**src/rtl/dtw_pkg.sv**
```systemverilog
// -----------------------------------------------------------------------------
// dtw_pkg
// Shared definitions for the DTW reference-load path:
//   - op-mode encodings (normal vs. load-reference)
//   - loader FSM state encoding
//   - status-word field layout posted to the sink FIFO after a load
// No ports; imported by dtw_ref_loader.
// -----------------------------------------------------------------------------
package dtw_pkg;

    localparam logic MODE_NORMAL   = 1'b0;
    localparam logic MODE_LOAD_REF = 1'b1;

    typedef enum logic [1:0] {
        ST_IDLE = 2'd0,
        ST_LOAD = 2'd1,
        ST_ACK  = 2'd2
    } ld_state_e;

    // Status word: bit 31 flags a rejected length, bits 30:0 carry the
    // number of samples actually written.
    localparam int ERR_BIT     = 31;
    localparam int CNT_FIELD_W = 31;

    function automatic logic [31:0] status_word(input logic err,
                                                input logic [CNT_FIELD_W-1:0] cnt);
        return {err, cnt};
    endfunction

endpackage

```
**src/rtl/dtw_ref_loader.sv**
```systemverilog
// -----------------------------------------------------------------------------
// dtw_ref_loader
// Drains packed reference samples (two WIDTH-bit samples per 32-bit word)
// from the FWFT source FIFO and writes them to consecutive addresses of the
// reference memory. On completion it posts one status word to the sink FIFO
// and, if the length was legal, raises the sticky ref_load_done flag.
//
// Ports:
//   clk, rst_n          clock, asynchronous active-low reset
//   rs, op_mode         start strobe (sampled in IDLE) and mode select
//   ref_len             number of samples to load
//   busy                high from accepted start until back in IDLE
//   ref_load_done       sticky "reference memory complete" flag
//   src_fifo_*          source FIFO clear / pop / empty / FWFT data
//   sink_fifo_*         status-word write / full / data / last
//   ref_wren/addr/wdata reference memory write port (registered)
// -----------------------------------------------------------------------------
module dtw_ref_loader
    import dtw_pkg::*;
#(
    parameter int          WIDTH            = 16,
    parameter int          AXIS_WIDTH       = 32,
    parameter int          REFMEM_PTR_WIDTH = 20,
    parameter int unsigned REF_MAX          = 2**REFMEM_PTR_WIDTH
) (
    input  logic                        clk,
    input  logic                        rst_n,
    input  logic                        rs,
    input  logic                        op_mode,
    input  logic [AXIS_WIDTH-1:0]       ref_len,
    output logic                        busy,
    output logic                        ref_load_done,
    output logic                        src_fifo_clear,
    output logic                        src_fifo_rden,
    input  logic                        src_fifo_empty,
    input  logic [31:0]                 src_fifo_data,
    output logic                        sink_fifo_wren,
    input  logic                        sink_fifo_full,
    output logic [31:0]                 sink_fifo_data,
    output logic                        sink_fifo_last,
    output logic                        ref_wren,
    output logic [REFMEM_PTR_WIDTH-1:0] ref_addr,
    output logic [WIDTH-1:0]            ref_wdata
);

    localparam int CW = REFMEM_PTR_WIDTH + 1;  // count can hold REF_MAX itself

    // Length bound widened by one bit so REF_MAX never truncates at AXIS_WIDTH.
    localparam logic [AXIS_WIDTH:0] REF_MAX_W = (AXIS_WIDTH+1)'(REF_MAX);

    ld_state_e                   state_q, state_d;
    logic [CW-1:0]               count_q, count_d;
    logic [CW-1:0]               len_q, len_d;
    logic                        half_q, half_d;
    logic                        err_q, err_d;
    logic                        done_q, done_d;
    logic                        ref_wren_q, ref_wren_d;
    logic [REFMEM_PTR_WIDTH-1:0] ref_addr_q, ref_addr_d;
    logic [WIDTH-1:0]            ref_wdata_q, ref_wdata_d;
    logic                        sink_wren_q, sink_wren_d;
    logic                        sink_last_q, sink_last_d;
    logic [31:0]                 sink_data_q, sink_data_d;

    logic             start;
    logic             len_ok;
    logic             consume;
    logic             last_sample;
    logic [WIDTH-1:0] half_sel;

    assign start   = rs && (op_mode == MODE_LOAD_REF);
    assign len_ok  = (ref_len != '0) && ({1'b0, ref_len} <= REF_MAX_W);
    assign consume = (state_q == ST_LOAD) && !src_fifo_empty;

    // count_q is the index of the sample being consumed this cycle.
    assign last_sample = (count_q == (len_q - 1'b1));
    assign half_sel    = half_q ? src_fifo_data[2*WIDTH-1:WIDTH]
                                : src_fifo_data[WIDTH-1:0];

    // Pop after the high half, or early when the low half is the final
    // sample of an odd-length load (the upper half is then dropped).
    assign src_fifo_rden = consume && (half_q || last_sample);

    always_comb begin
        state_d     = state_q;
        count_d     = count_q;
        len_d       = len_q;
        half_d      = half_q;
        err_d       = err_q;
        done_d      = done_q;
        ref_wren_d  = 1'b0;
        ref_addr_d  = ref_addr_q;
        ref_wdata_d = ref_wdata_q;
        sink_wren_d = 1'b0;
        sink_last_d = 1'b0;
        sink_data_d = sink_data_q;

        unique case (state_q)
            ST_IDLE: begin
                if (start) begin
                    done_d  = 1'b0;
                    count_d = '0;
                    half_d  = 1'b0;
                    len_d   = ref_len[CW-1:0];
                    err_d   = !len_ok;
                    state_d = len_ok ? ST_LOAD : ST_ACK;
                end
            end
            ST_LOAD: begin
                if (consume) begin
                    ref_wren_d  = 1'b1;
                    ref_addr_d  = count_q[REFMEM_PTR_WIDTH-1:0];
                    ref_wdata_d = half_sel;
                    count_d     = count_q + 1'b1;
                    half_d      = !half_q;
                    if (last_sample) begin
                        state_d = ST_ACK;
                    end
                end
            end
            ST_ACK: begin
                if (sink_wren_q) begin
                    // Status word went out last cycle; wrap up.
                    done_d  = !err_q;
                    state_d = ST_IDLE;
                end else if (!sink_fifo_full) begin
                    sink_wren_d = 1'b1;
                    sink_last_d = 1'b1;
                    sink_data_d = status_word(err_q, CNT_FIELD_W'(count_q));
                end
            end
            default: begin
                state_d = ST_IDLE;
            end
        endcase
    end

    always_ff @(posedge clk or negedge rst_n) begin
        if (!rst_n) begin
            state_q     <= ST_IDLE;
            count_q     <= '0;
            len_q       <= '0;
            half_q      <= 1'b0;
            err_q       <= 1'b0;
            done_q      <= 1'b0;
            ref_wren_q  <= 1'b0;
            ref_addr_q  <= '0;
            ref_wdata_q <= '0;
            sink_wren_q <= 1'b0;
            sink_last_q <= 1'b0;
            sink_data_q <= '0;
        end else begin
            state_q     <= state_d;
            count_q     <= count_d;
            len_q       <= len_d;
            half_q      <= half_d;
            err_q       <= err_d;
            done_q      <= done_d;
            ref_wren_q  <= ref_wren_d;
            ref_addr_q  <= ref_addr_d;
            ref_wdata_q <= ref_wdata_d;
            sink_wren_q <= sink_wren_d;
            sink_last_q <= sink_last_d;
            sink_data_q <= sink_data_d;
        end
    end

    assign busy           = (state_q != ST_IDLE);
    assign src_fifo_clear = (state_q == ST_IDLE);
    assign ref_load_done  = done_q;
    assign ref_wren       = ref_wren_q;
    assign ref_addr       = ref_addr_q;
    assign ref_wdata      = ref_wdata_q;
    assign sink_fifo_wren = sink_wren_q;
    assign sink_fifo_last = sink_last_q;
    assign sink_fifo_data = sink_data_q;

endmodule

```
**config.mk**
```make
export PLATFORM = asap7
export DESIGN_NAME = dtw_ref_loader
export DESIGN_NICKNAME = d
export VERILOG_FILES = /design/src/rtl/dtw_pkg.sv /design/src/rtl/dtw_ref_loader.sv
export SDC_FILE = /design/constraint.sdc
export NUM_CORES = 1
export LEC_CHECK = 0
export ABC_AREA = 1
export BUFFER_PORTS_ARGS = -buffer_cell BUFx2_ASAP7_75t_R
export CORE_AREA = 2.5 2.5 24.6 19.3
export CORNER = TC
export CTS_CLUSTER_DIAMETER = 25
export DETAILED_ROUTE_END_ITERATION = 12
export DIE_AREA = 0 0 27.1 21.8
export PLACE_DENSITY_LB_ADDON = 0.15
export SLEW_MARGIN = 20
export SYNTH_ARGS = -nofsm -noshare
export SYNTH_HDL_FRONTEND = slang
export SYNTH_SLANG_ARGS = --single-unit
```
**constraint.sdc**
```tcl
# times in ps, capacitances in fF
create_clock -name clk -period 850 [get_ports clk]
set_clock_uncertainty 15 [all_clocks]
set_input_delay 255 -clock clk [delete_from_list [all_inputs] [get_ports clk]]
set_output_delay 255 -clock clk [all_outputs]
set_load 3 [all_outputs]
```
==> results by group, run 1 <==
Status
  • Status: complete, no violations

Timing
  • RSZ-0062 raised after global routing: no
  • # setup viols final: 0
  • Setup TNS Final: 0 ps
  • Final Critical Period: roughly 700 ps
  • Fin crit share: between 80% and 90%
  • Final Hold Viols: 0
  • Final Max Tran Viols: 0
  • Worst-margin pin slew: about 270 ps
  • Max Fclk: 1.46 GHz
  • Max-slew headroom: around 17%

Layout
  • Share of layout cells above drive strength 1: 26.0%
  • Ant. Diodes: 0
  • Area Growth Syn to Fin: 20.3%
  • Nets@finish: 973
  • Multi-input combinational cell area: 42.1 sq um
  • Final std cells w/o fill: just over 1,000
  • Sequential Area: 40.6 sq um
  • Filler cell count: roughly 1,900

Pwr
  • VDD IR max: roughly 1.8 mV
  • Combinational Power Share: between 40% and 50%
  • Pint: around 260 uW
  • Leakage dissipation: roughly 0.08 uW
  • Power per cell area: about 4100 nW/um^2
  • Sw frac: between 40% and 50%
  • Sw Pwr: 189 uW
  • Clock Power Share: 22.8%
  • Sequential share of power: 34.5%

Logic synthesis
  • Syn avg cell area: approximately 0.13 sq um
  • Register bit total from synthesis: 107
  • Ys flop type: DFFASRHQNx1
  • Cells after synthesis: between 600 and 700
  • Post-synthesis cell area: roughly 91 sq um
  • Yosys top cell by area: DFFASRHQNx1
  • Top-count cell post-synth: INVx1
  • Sequential fraction of the synthesis area: between 40% and 50%
  • Yosys cell types: 33
  • Synth top area cells: DFFASRHQNx1, AO21x1, AND3x1
  • Ys async rst share: 100%
  • Share of the synthesized area in the top cell type: 44.7%
  • Post-synth top cells: INVx1, DFFASRHQNx1, AO21x1, AND3x1, NOR2x1
  • Yosys warnings: 1

Floorplan
  • Die Ht: 21.8 um
  • Initial Util: between 20% and 30%
  • CORE AREA: 363 sq um
  • Die width: approximately 27 um
  • Die area: between 500 and 600 sq um
  • Io pins: between 100 and 150
  • Core Rows: 61

Setup path
  • Endpoint type of the worst setup path: primary output
  • FF-to-FF path depth: 8
  • CP Max Fanout: 7
  • Crit-path slowest cell: DFFASRHQNx1
  • Crit path top cell by count: NOR2x1
  • CP cell instances: NAND2x2 > NOR2x2 > NAND2x2 > NOR2x1 > XNOR2x1 > NAND2x1 > NOR2x1 > NAND3x1 > NOR2x1 > OA21x2 > BUFx2
  • WP buf/inv: 1
  • Worst EP arrival: 414 ps
  • RR Endpoint: count_q[17]
  • Peak per-stage delay on the critical path: approximately 82 ps
  • CP top delay family: simple AND/OR/NAND/NOR gates
  • Setup CP Type: flop to primary output
  • Worst setup SP type: flop
  • Origin of the critical flop-to-flop path: state_q[0]
  • Worst Path Required: roughly 580 ps
  • Reg2reg setup slack: just under 400 ps

Clock network
  • CTS buffer count: 9
  • Clk pin slew, worst setup/hold paths: between 20 and 25 ps
  • Clk sinks: approximately 110
  • CTS H-Tree Depth: 3
  • Root Buffer Master: BUFx8
  • Post_cts resized: 0
  • Setup Fix Bufs, Post-CTS: 0
  • Clock tree buffer depth: 2
  • CTS Hold Bufs: 0
  • Later-pin clock latency in the skew report: slightly below 60 ps
  • CTS tree: built

Placed design
  • Gp weighted congestion: 0.528
  • Placed Cells: 1,014
  • DP Wirelength: approximately 2.0 mm
  • Port bufs: roughly 130

Global routing
  • GRT Residual Overflow: 0
  • Vias in the first global route: around 6,000
  • First-pass GRT wire length: ~3.7 mm
  • Largest net degree at the start of global routing: around 110
  • Total GRT Usage: under 10%

Route
  • WL M3: about 1.1 mm
  • M4 wire length: 166 um
  • 1st-pass router iterations: 4
  • Routed vias/inst: ~6.4
  • Detailed-route via count: approximately 6,600
  • DRC Markers: 0
  • Routed WL per cell: between 2 and 2.5 um
  • Wl on M2: ~1.1 mm
  • Antenna Nets Post-Route: 0
  • Iter 0 DRT Violations: around 130
  • Top Layer Used: M5
  • Final WL: about 2.5 mm

Worst hold path
  • WHS Path Cells: 1
  • Hold Startpoint: ref_addr[0]
  • Worst hold path type: flop to flop
  • Hold Path End: ref_addr[0]

Job
  • Max_cap viols: 0
through the flow:
stage / util, % / hold slack (ps) / total power (uW) / instance area (sq um) / worst slack [ps]
6_report: 30.1 / 43.9 / 448 / 109 / 166
5_1_grt: 30.1 / 46.9 / 469 / 109 / 144
4_1_cts: 30.1 / 44.5 / 454 / 109 / 159
3_5_place_dp: 29.3 / 44.9 / 351 / 106 / 206
3_3_place_gp: 29.3 / 44.1 / 351 / 106 / 206
2_1_floorplan: - / 41.2 / 325 / 95.7 / 190
worst max-delay path by stage:
stage | slack [ps] | depth (start not counted) | start | to
2_1_floorplan | 190 | 5 | src_fifo_empty | src_fifo_rden
6_report | 166 | 11 | len_q[1] | src_fifo_rden
4_1_cts | 159 | 11 | len_q[1] | src_fifo_rden
3_5_place_dp | 206 | 5 | src_fifo_empty | src_fifo_rden
3_3_place_gp | 206 | 5 | src_fifo_empty | src_fifo_rden
5_1_grt | 144 | 11 | len_q[1] | src_fifo_rden
flip-flops by register name (all words and copies together), names as in the netlist:
| signal | cells |
|---|---|
| ref_wren | 1 |
| state_q | 2 |
| sink_fifo_last | 1 |
| ref_load_done | 1 |
| ref_wdata | 16 |
| sink_fifo_data | 22 |
| len_q | 21 |
| ref_addr | 20 |
| half_q | 1 |
| count_q | 21 |
| err_q | 1 |
cell families (layout without fill, tap and decap cells):
| logic type | Yosys count | in the layout | share of synthesized area [%] |
|---|---|---|---|
| simple gates | 239 | 239 | 25.3 |
| compound gates | 148 | 148 | 15.7 |
| xor+xnor | 30 | 30 | 5.34 |
| other cells | 2 | 117 | 0.0964 |
| flops | 107 | 107 | 44.7 |
| buf+inv | 153 | 267 | 8.82 |
cells in the final DEF, fill, tap and decap left out, drive strengths merged:
master     instances
DFFASRHQN        107
OR3                4
TIEHI            107
AO32               7
NAND3              7
NOR3               6
NOR2              67
AND2              27
AO21             102
BUF              150
AOI21              9
XOR2              21
OAI21             16
AND3              63
INV              116
XNOR2              9
OR4               10
TIELO             10
OA211              1
AO22               2
NAND2             53
AOI221             1
OA21              10
OR5                2
CKINVDC            1
worst register-to-register path, stage delays in order, from the launching register on:
cell and delay, ps:
DFFASRHQNx1 79, INVx1 26, AND3x1 40, BUFx3 66, NOR2x1 86, INVx1 54
NAND2x1 28, OAI21x1 17, AND3x1 27
area by class of cell:
type                    count  area share (%)
multi-input cells         417            38.6
flip-flops and latches    107            37.2
repair buffers            138            9.34
tie cells                 117            4.69
inverters                 113            4.58
well taps                 122            3.26
clock buffers              12            1.83
clock inverters             4           0.548
per-layer routing:
layer,track usage (%),vias to the layer above
M1,-,2485
M2,11.8,3684
M3,8.78,291
M4,2.17,137
M5,2.55,0
M6,0,0
M7,0,-
power by group through the flow:
stage	registers, uW	logic [uW]	clock network, uW
2_1_floorplan	151	173	0
3_3_place_gp	158	193	0
3_5_place_dp	158	193	0
4_1_cts	155	193	106
5_1_grt	157	202	110
6_report	155	191	102
No activity file was read; power rests on OpenSTA's default activity.
==> inputs of run 2 (changes only) <==
--- a/config.mk
+++ b/config.mk
@@ -5,13 +5,13 @@
 export SDC_FILE = /design/constraint.sdc
 export NUM_CORES = 1
 export LEC_CHECK = 0
-export ABC_AREA = 1
+export ABC_AREA = 0
 export BUFFER_PORTS_ARGS = -buffer_cell BUFx2_ASAP7_75t_R
-export CORE_AREA = 2.5 2.5 24.6 19.3
+export CORE_AREA = 2.5 2.5 24.1 18.9
 export CORNER = TC
 export CTS_CLUSTER_DIAMETER = 25
 export DETAILED_ROUTE_END_ITERATION = 12
-export DIE_AREA = 0 0 27.1 21.8
+export DIE_AREA = 0 0 26.6 21.4
 export PLACE_DENSITY_LB_ADDON = 0.15
 export SLEW_MARGIN = 20
 export SYNTH_ARGS = -nofsm -noshare
==> constraint.sdc (replaced) <==
# times in ps, capacitances in fF
create_clock -name clk -period 615 [get_ports clk]
set_clock_uncertainty 15 [all_clocks]
set_input_delay 184.5 -clock clk [delete_from_list [all_inputs] [get_ports clk]]
set_output_delay 184.5 -clock clk [all_outputs]
set_load 3 [all_outputs]
==> results by group, run 2 <==
Status
  • Status: complete, but fails checks
  • Failing checks: setup timing

Global routing
  • First-pass GRT wire length: 3.45 mm
  • M2 usage in global routing: approximately 12%
  • GR Util M4: roughly 2.5%
  • Vias in the first global route: between 5,000 and 6,000
  • Total GRT Usage: between 4 and 5%
  • M3 GRT Util: about 8%
  • Busiest grt layer: M2
  • Largest net degree at the start of global routing: 64
  • GRT Residual Overflow: 0

Layout
  • Max FFs per register: 22
  • Area of all placed cells without fillers: around 110 sq um
  • Ant. Diodes: 0
  • Share of layout cells above drive strength 1: a little over a third
  • Most frequent cells in the layout: BUFx2, DFFASRHQNx1, TIEHIx1
  • Area Growth Syn to Fin: 24.9%
  • Core Util, Final: a little under a third
  • Sequential Area: about 41 sq um
  • Nets@finish: ~950
  • Leading cell type in the layout, fill and taps excluded: BUFx2
  • Multi-input combinational cell area: 38.1 sq um
  • Filler cell count: around 1,700

Route
  • Final WL: ~2.3 mm
  • Wl on M2: approximately 1.1 mm
  • Antenna Nets Post-Route: 0
  • Routed vias/inst: between 6 and 7
  • 1st-pass router iterations: 4
  • Detailed-route via count: between 6,000 and 7,000
  • DRC Markers: 0
  • WL M3: roughly 960 um
  • Iter 0 DRT Violations: 90
  • M4 wire length: 214 um
  • Routed WL per cell: ~2.3 um

Timing
  • Final Max Tran Viols: 0
  • Final Critical Period: a little over 600 ps
  • Max-slew headroom: about two fifths
  • Setup TNS Final: -1.22 ps
  • Max Fclk: between 1.5 and 2 GHz
  • Setup ws final: -1.22 ps
  • # setup viols final: 1
  • RSZ-0062 raised after global routing: yes
  • Fin crit share: 100%
  • Worst-margin pin slew: slightly below 200 ps
  • Final Hold Viols: 0

Setup path
  • Worst EP arrival: ~420 ps
  • CP Max Fanout: 8
  • Crit-path slowest cell: DFFASRHQNx1
  • Crit path top cell by count: BUFx3
  • Setup CP Type: flop to primary output
  • Worst Path Required: 416 ps
  • Worst setup SP type: flop
  • Endpoint type of the worst setup path: primary output
  • CP cell instances: AND5x2 > BUFx3 > AND5x1 > NAND3x1 > AO22x1 > OR5x1 > OR3x1 > AOI21x1 > BUFx3
  • Peak per-stage delay on the critical path: 65 ps

Logic synthesis
  • Ys flop type: DFFASRHQNx1
  • Top-count cell post-synth: DFFASRHQNx1
  • Ys async rst share: 100%
  • Share of the synthesized area in the top cell type: between 40% and 50%
  • Synth top area cells: DFFASRHQNx1, OA21x2, NAND2x1
  • Syn avg cell area: 0.137 sq um
  • Sequential fraction of the synthesis area: a little under half
  • Post-synth top cells: DFFASRHQNx1, INVx1, NAND2x1, OA21x2, AO21x1
  • Post-synthesis cell area: 85.9 sq um
  • Yosys cell types: 30
  • Yosys top cell by area: DFFASRHQNx1
  • Yosys warnings: 1
  • Cells after synthesis: 628
  • Register bit total from synthesis: roughly 110

Floorplan
  • Die Ht: approximately 21 um
  • Initial Util: between 20% and 30%
  • Core Rows: 60
  • Die area: about 570 sq um
  • CORE AREA: 349 sq um
  • Die width: roughly 27 um
  • Io pins: between 100 and 150

Placed design
  • Placed Area: 103 sq um
  • DP Wirelength: 1.82 mm
  • Gp weighted congestion: ~0.52
  • Port bufs: ~130

Clock network
  • CTS H-Tree Depth: 3
  • CTS tree: built
  • Root Buffer Master: BUFx8
  • Clk pin slew, worst setup/hold paths: approximately 21 ps
  • Clock tree buffer depth: 2
  • Clk sinks: between 100 and 150
  • CTS buffer count: 9
  • Later-pin clock latency in the skew report: ~59 ps

Pwr
  • VDD IR max: roughly 1.8 mV
  • Leakage dissipation: between 0.07 and 0.08 uW
  • Power per cell area: approximately 7200 nW/um^2

Worst hold path
  • Worst hold path type: flop to flop

Job
  • Max_cap viols: 0
-- run 2: cell count changes after synthesis, sizes merged, moves of 9 or more --
cell	change
OA21	+54
AO21	-48
NOR2	-41
AND3	-35
INV	-21
XOR2	-17
NAND2	+13
OR3	+13
XNOR2	+9
-- run 2: layout make-up --
cell class	instances	share of cell area, %
clock buffers	14	2.12
clock inverters	1	0.0680
inverters	92	3.75
multi-input cells	379	35.5
flip-flops and latches	107	37.8
well taps	120	3.26
tie cells	117	4.77
repair buffers	171	12.7
-- run 2: per-layer routing --
layer,vias to the layer above,part of all wire [%]
M5,2,4.7
M1,2413,-
M3,322,41
M4,91,9.2
M6,0,0
M2,3509,45
M7,-,0
-- run 2: timing repair --
item,in CTS,in global routing
gates resized for setup,5,1
setup endpoints to repair,1,1
setup buffers,10,0
hold buffers,0,0
pin swaps,7,1
-- run 2: report_power, final --
group	internal [uW]	switching (uW)	leakage (uW)
combinational	184	183	0.0518
clock	71.4	68.5	0.00315
sequential	236	32.9	0.0181
-- run 2: kinds of logic after synthesis --
kind of cell	after synthesis	share of synthesized area [%]
buf+inv	140	8.81
flops	107	47.2
xor+xnor	22	4.11
other cells	2	0.102
simple gates	211	22.6
compound gates	146	17.1
-- run 2: worst max-delay path: cells and delay by family (launching register included) --
kind	cells	cell delay (ps)
simple gates	5	196
flops	1	65
buf+inv	2	55
compound gates	2	41
-- run 2: worst paths after layout --
| path | start | to | slack, ps | cells past startpoint |
|---|---|---|---|---|
| setup reg to reg | count_q[2] | count_q[20] | 153 | 8 |
| min in group asynchronous | rst_n | ref_wdata[8] | 99 | 1 |
| hold reg to reg | ref_load_done | ref_load_done | 41 | 1 |
| hold / removal | ref_load_done | ref_load_done | 41 | 1 |
| max in group asynchronous | rst_n | len_q[11] | 392 | 3 |
| setup / recovery | len_q[2] | src_fifo_rden | -1 | 9 |
-- run 2: per-stage QoR --
step	power (uW)	setup WS, ps	instances	hold slack (ps)
3_5_place_dp	627	30.2	974	42.2
2_1_floorplan	543	58.6	743	39.8
3_3_place_gp	628	31.5	974	43.4
5_1_grt	814	-20.0	1001	43.6
6_report	776	-1.22	1001	41.4
4_1_cts	785	-6.92	999	41.8
==> inputs of run 3 (changes only) <==
--- a/config.mk
+++ b/config.mk
@@ -6,7 +6,7 @@
 export NUM_CORES = 1
 export LEC_CHECK = 0
 export ABC_AREA = 0
-export BUFFER_PORTS_ARGS = -buffer_cell BUFx2_ASAP7_75t_R
+export BUFFER_PORTS_ARGS = -buffer_cell BUFx3_ASAP7_75t_R
 export CORE_AREA = 2.5 2.5 24.1 18.9
 export CORNER = TC
 export CTS_CLUSTER_DIAMETER = 25
==> results by group, run 3 (synthesized netlist as in run 2, its figures left out) <==
Floorplan
  • Initial Util: around 25%
  • Core Rows: 60
  • Die Ht: roughly 21 um
  • CORE AREA: about 350 sq um
  • Io pins: between 100 and 150
  • Die width: around 27 um
  • Die area: roughly 570 sq um

Clock network
  • Later-pin clock latency in the skew report: around 58 ps
  • CTS H-Tree Depth: 3
  • CTS tree: built
  • Clock tree buffer depth: 2
  • Root Buffer Master: BUFx8
  • CTS buffer count: 9
  • Clk pin slew, worst setup/hold paths: 20 ps
  • Clk sinks: 107
  • CTS Hold Bufs: 0

Placed design
  • DP Wirelength: roughly 1.8 mm
  • Placed Cells: roughly 970
  • Gp weighted congestion: between 0.5 and 0.6
  • Port bufs: around 130

Job
  • Max_cap viols: 0

Pwr
  • Sw frac: 36.6%
  • Sw Pwr: between 200 and 300 uW
  • Pint: about 500 uW
  • Total power: roughly 800 uW
  • Power per cell area: roughly 7000 nW/um^2
  • Sequential share of power: approximately a third
  • Clock Power Share: 17.0%
  • VDD IR max: roughly 2.4 mV
  • Combinational Power Share: about half
  • Leakage dissipation: slightly below 0.08 uW

Layout
  • Share of layout cells above drive strength 1: between 30% and 40%
  • Nets@finish: roughly 950
  • Most frequent cells in the layout: BUFx3, DFFASRHQNx1, TIEHIx1
  • Ant. Diodes: 0
  • Filler cell count: 1,742
  • Max FFs per register: 22
  • Final std cells w/o fill: around 1,000
  • Leading cell type in the layout, fill and taps excluded: BUFx3
  • Area Growth Syn to Fin: 26.4%

Setup path
  • Worst setup SP type: flop
  • Origin of the critical flop-to-flop path: count_q[2]
  • Setup CP Type: flop to primary output
  • RR Endpoint: count_q[20]
  • Worst Path Required: between 400 and 500 ps
  • Reg2reg setup slack: between 150 and 200 ps
  • Endpoint type of the worst setup path: primary output
  • FF-to-FF path depth: 8
  • Worst EP arrival: between 400 and 500 ps
  • CP Max Fanout: 6

Route
  • Final WL: about 2.4 mm
  • Detailed-route via count: about 6,300
  • 1st-pass router iterations: 4
  • Antenna Nets Post-Route: 0
  • DRC Markers: 0
  • Routed WL per cell: 2.37 um
  • Routed vias/inst: ~6.3
  • Iter 0 DRT Violations: a little under 90

Worst hold path
  • Worst hold path type: flop to flop
  • WHS Path Cells: 1
  • Hold Path End: ref_load_done
  • Hold Startpoint: ref_load_done

Timing
  • RSZ-0062 raised after global routing: yes
  • Fin crit share: between 90% and 100%
  • Final Critical Period: approximately 610 ps
  • Max-slew headroom: between 40% and 50%
  • # setup viols final: 0
  • Final Hold Viols: 0
  • Worst-margin pin slew: about 160 ps
  • Max Fclk: 1.63 GHz
  • Final Max Tran Viols: 0
  • Hold slack: 41.4 ps

Global routing
  • GRT Residual Overflow: 0
  • Vias in the first global route: about 5,700
  • Largest net degree at the start of global routing: 64
  • Total GRT Usage: 4.91%
  • First-pass GRT wire length: roughly 3.5 mm

Status
  • Status: complete, no violations
run 3: worst max path at each step:
stage / from / endpoint / slack, ps
4_1_cts: len_q[0] / src_fifo_rden / -7
3_5_place_dp: len_q[7] / src_fifo_rden / 35
5_1_grt: len_q[3] / src_fifo_rden / -16
6_report: len_q[3] / src_fifo_rden / 0.3
2_1_floorplan: len_q[1] / src_fifo_rden / 59
3_3_place_gp: len_q[7] / src_fifo_rden / 34
run 3: worst max-delay path, cell delays in order, from the launching register on:
cell         delay [ps]
DFFASRHQNx1          64
AND5x2               53
BUFx6f               24
AND4x1               33
NOR2x1               11
OR5x1                45
OR5x1                53
OR3x1                32
AOI21x1              14
BUFx3                26
run 3: metal layers:
| layer | GRT usage, % | part of all wire [%] | wire length (um) | vias to the layer above |
|---|---|---|---|---|
| M6 | 0 | 0 | 0 | 0 |
| M5 | 1.80 | 5.2 | 122 | 0 |
| M2 | 11.9 | 45 | 1060 | 3514 |
| M1 | - | - | - | 2408 |
| M3 | 8.17 | 41 | 980 | 288 |
| M7 | 0 | 0 | 0 | - |
| M4 | 2.48 | 8.7 | 205 | 97 |
run 3: power by group through the flow:
stage	registers (uW)	clock network, uW	logic (uW)
2_1_floorplan	271	0	272
3_3_place_gp	276	0	366
3_5_place_dp	276	0	365
4_1_cts	270	138	384
5_1_grt	273	143	402
6_report	270	133	381
run 3: cell type report:
class	instances	area [sq um]	area share, %
Tie cell	117	5.12	4.71
Inverter	92	4.02	3.71
Tap cell	120	3.50	3.22
Clock buffer	12	2.00	1.84
Timing Repair Buffer	169	15.2	14.0
Sequential cell	107	40.6	37.4
Multi-Input combinational cell	379	38.0	35.0
Clock inverter	2	0.146	0.134
run 3: stage by stage:
step	instance area [sq um]	setup slack [ps]	setup TNS, ps	utilization (%)
after global placement	105	33.9	0	30.0
after CTS	108	-7.39	-7.39	31.0
after detailed placement	105	35.0	0	30.0
final	109	0.342	0	31.1
after floorplan	90.9	58.6	0	-
after global routing	109	-16.2	-16.2	31.1
run 3: what timing repair did:
item / in CTS / in global routing
gates resized for setup: 4 / 1
setup buffers: 10 / 0
pin swaps: 3 / 4
hold endpoints to repair: 0 / 0
setup endpoints to repair: 1 / 1
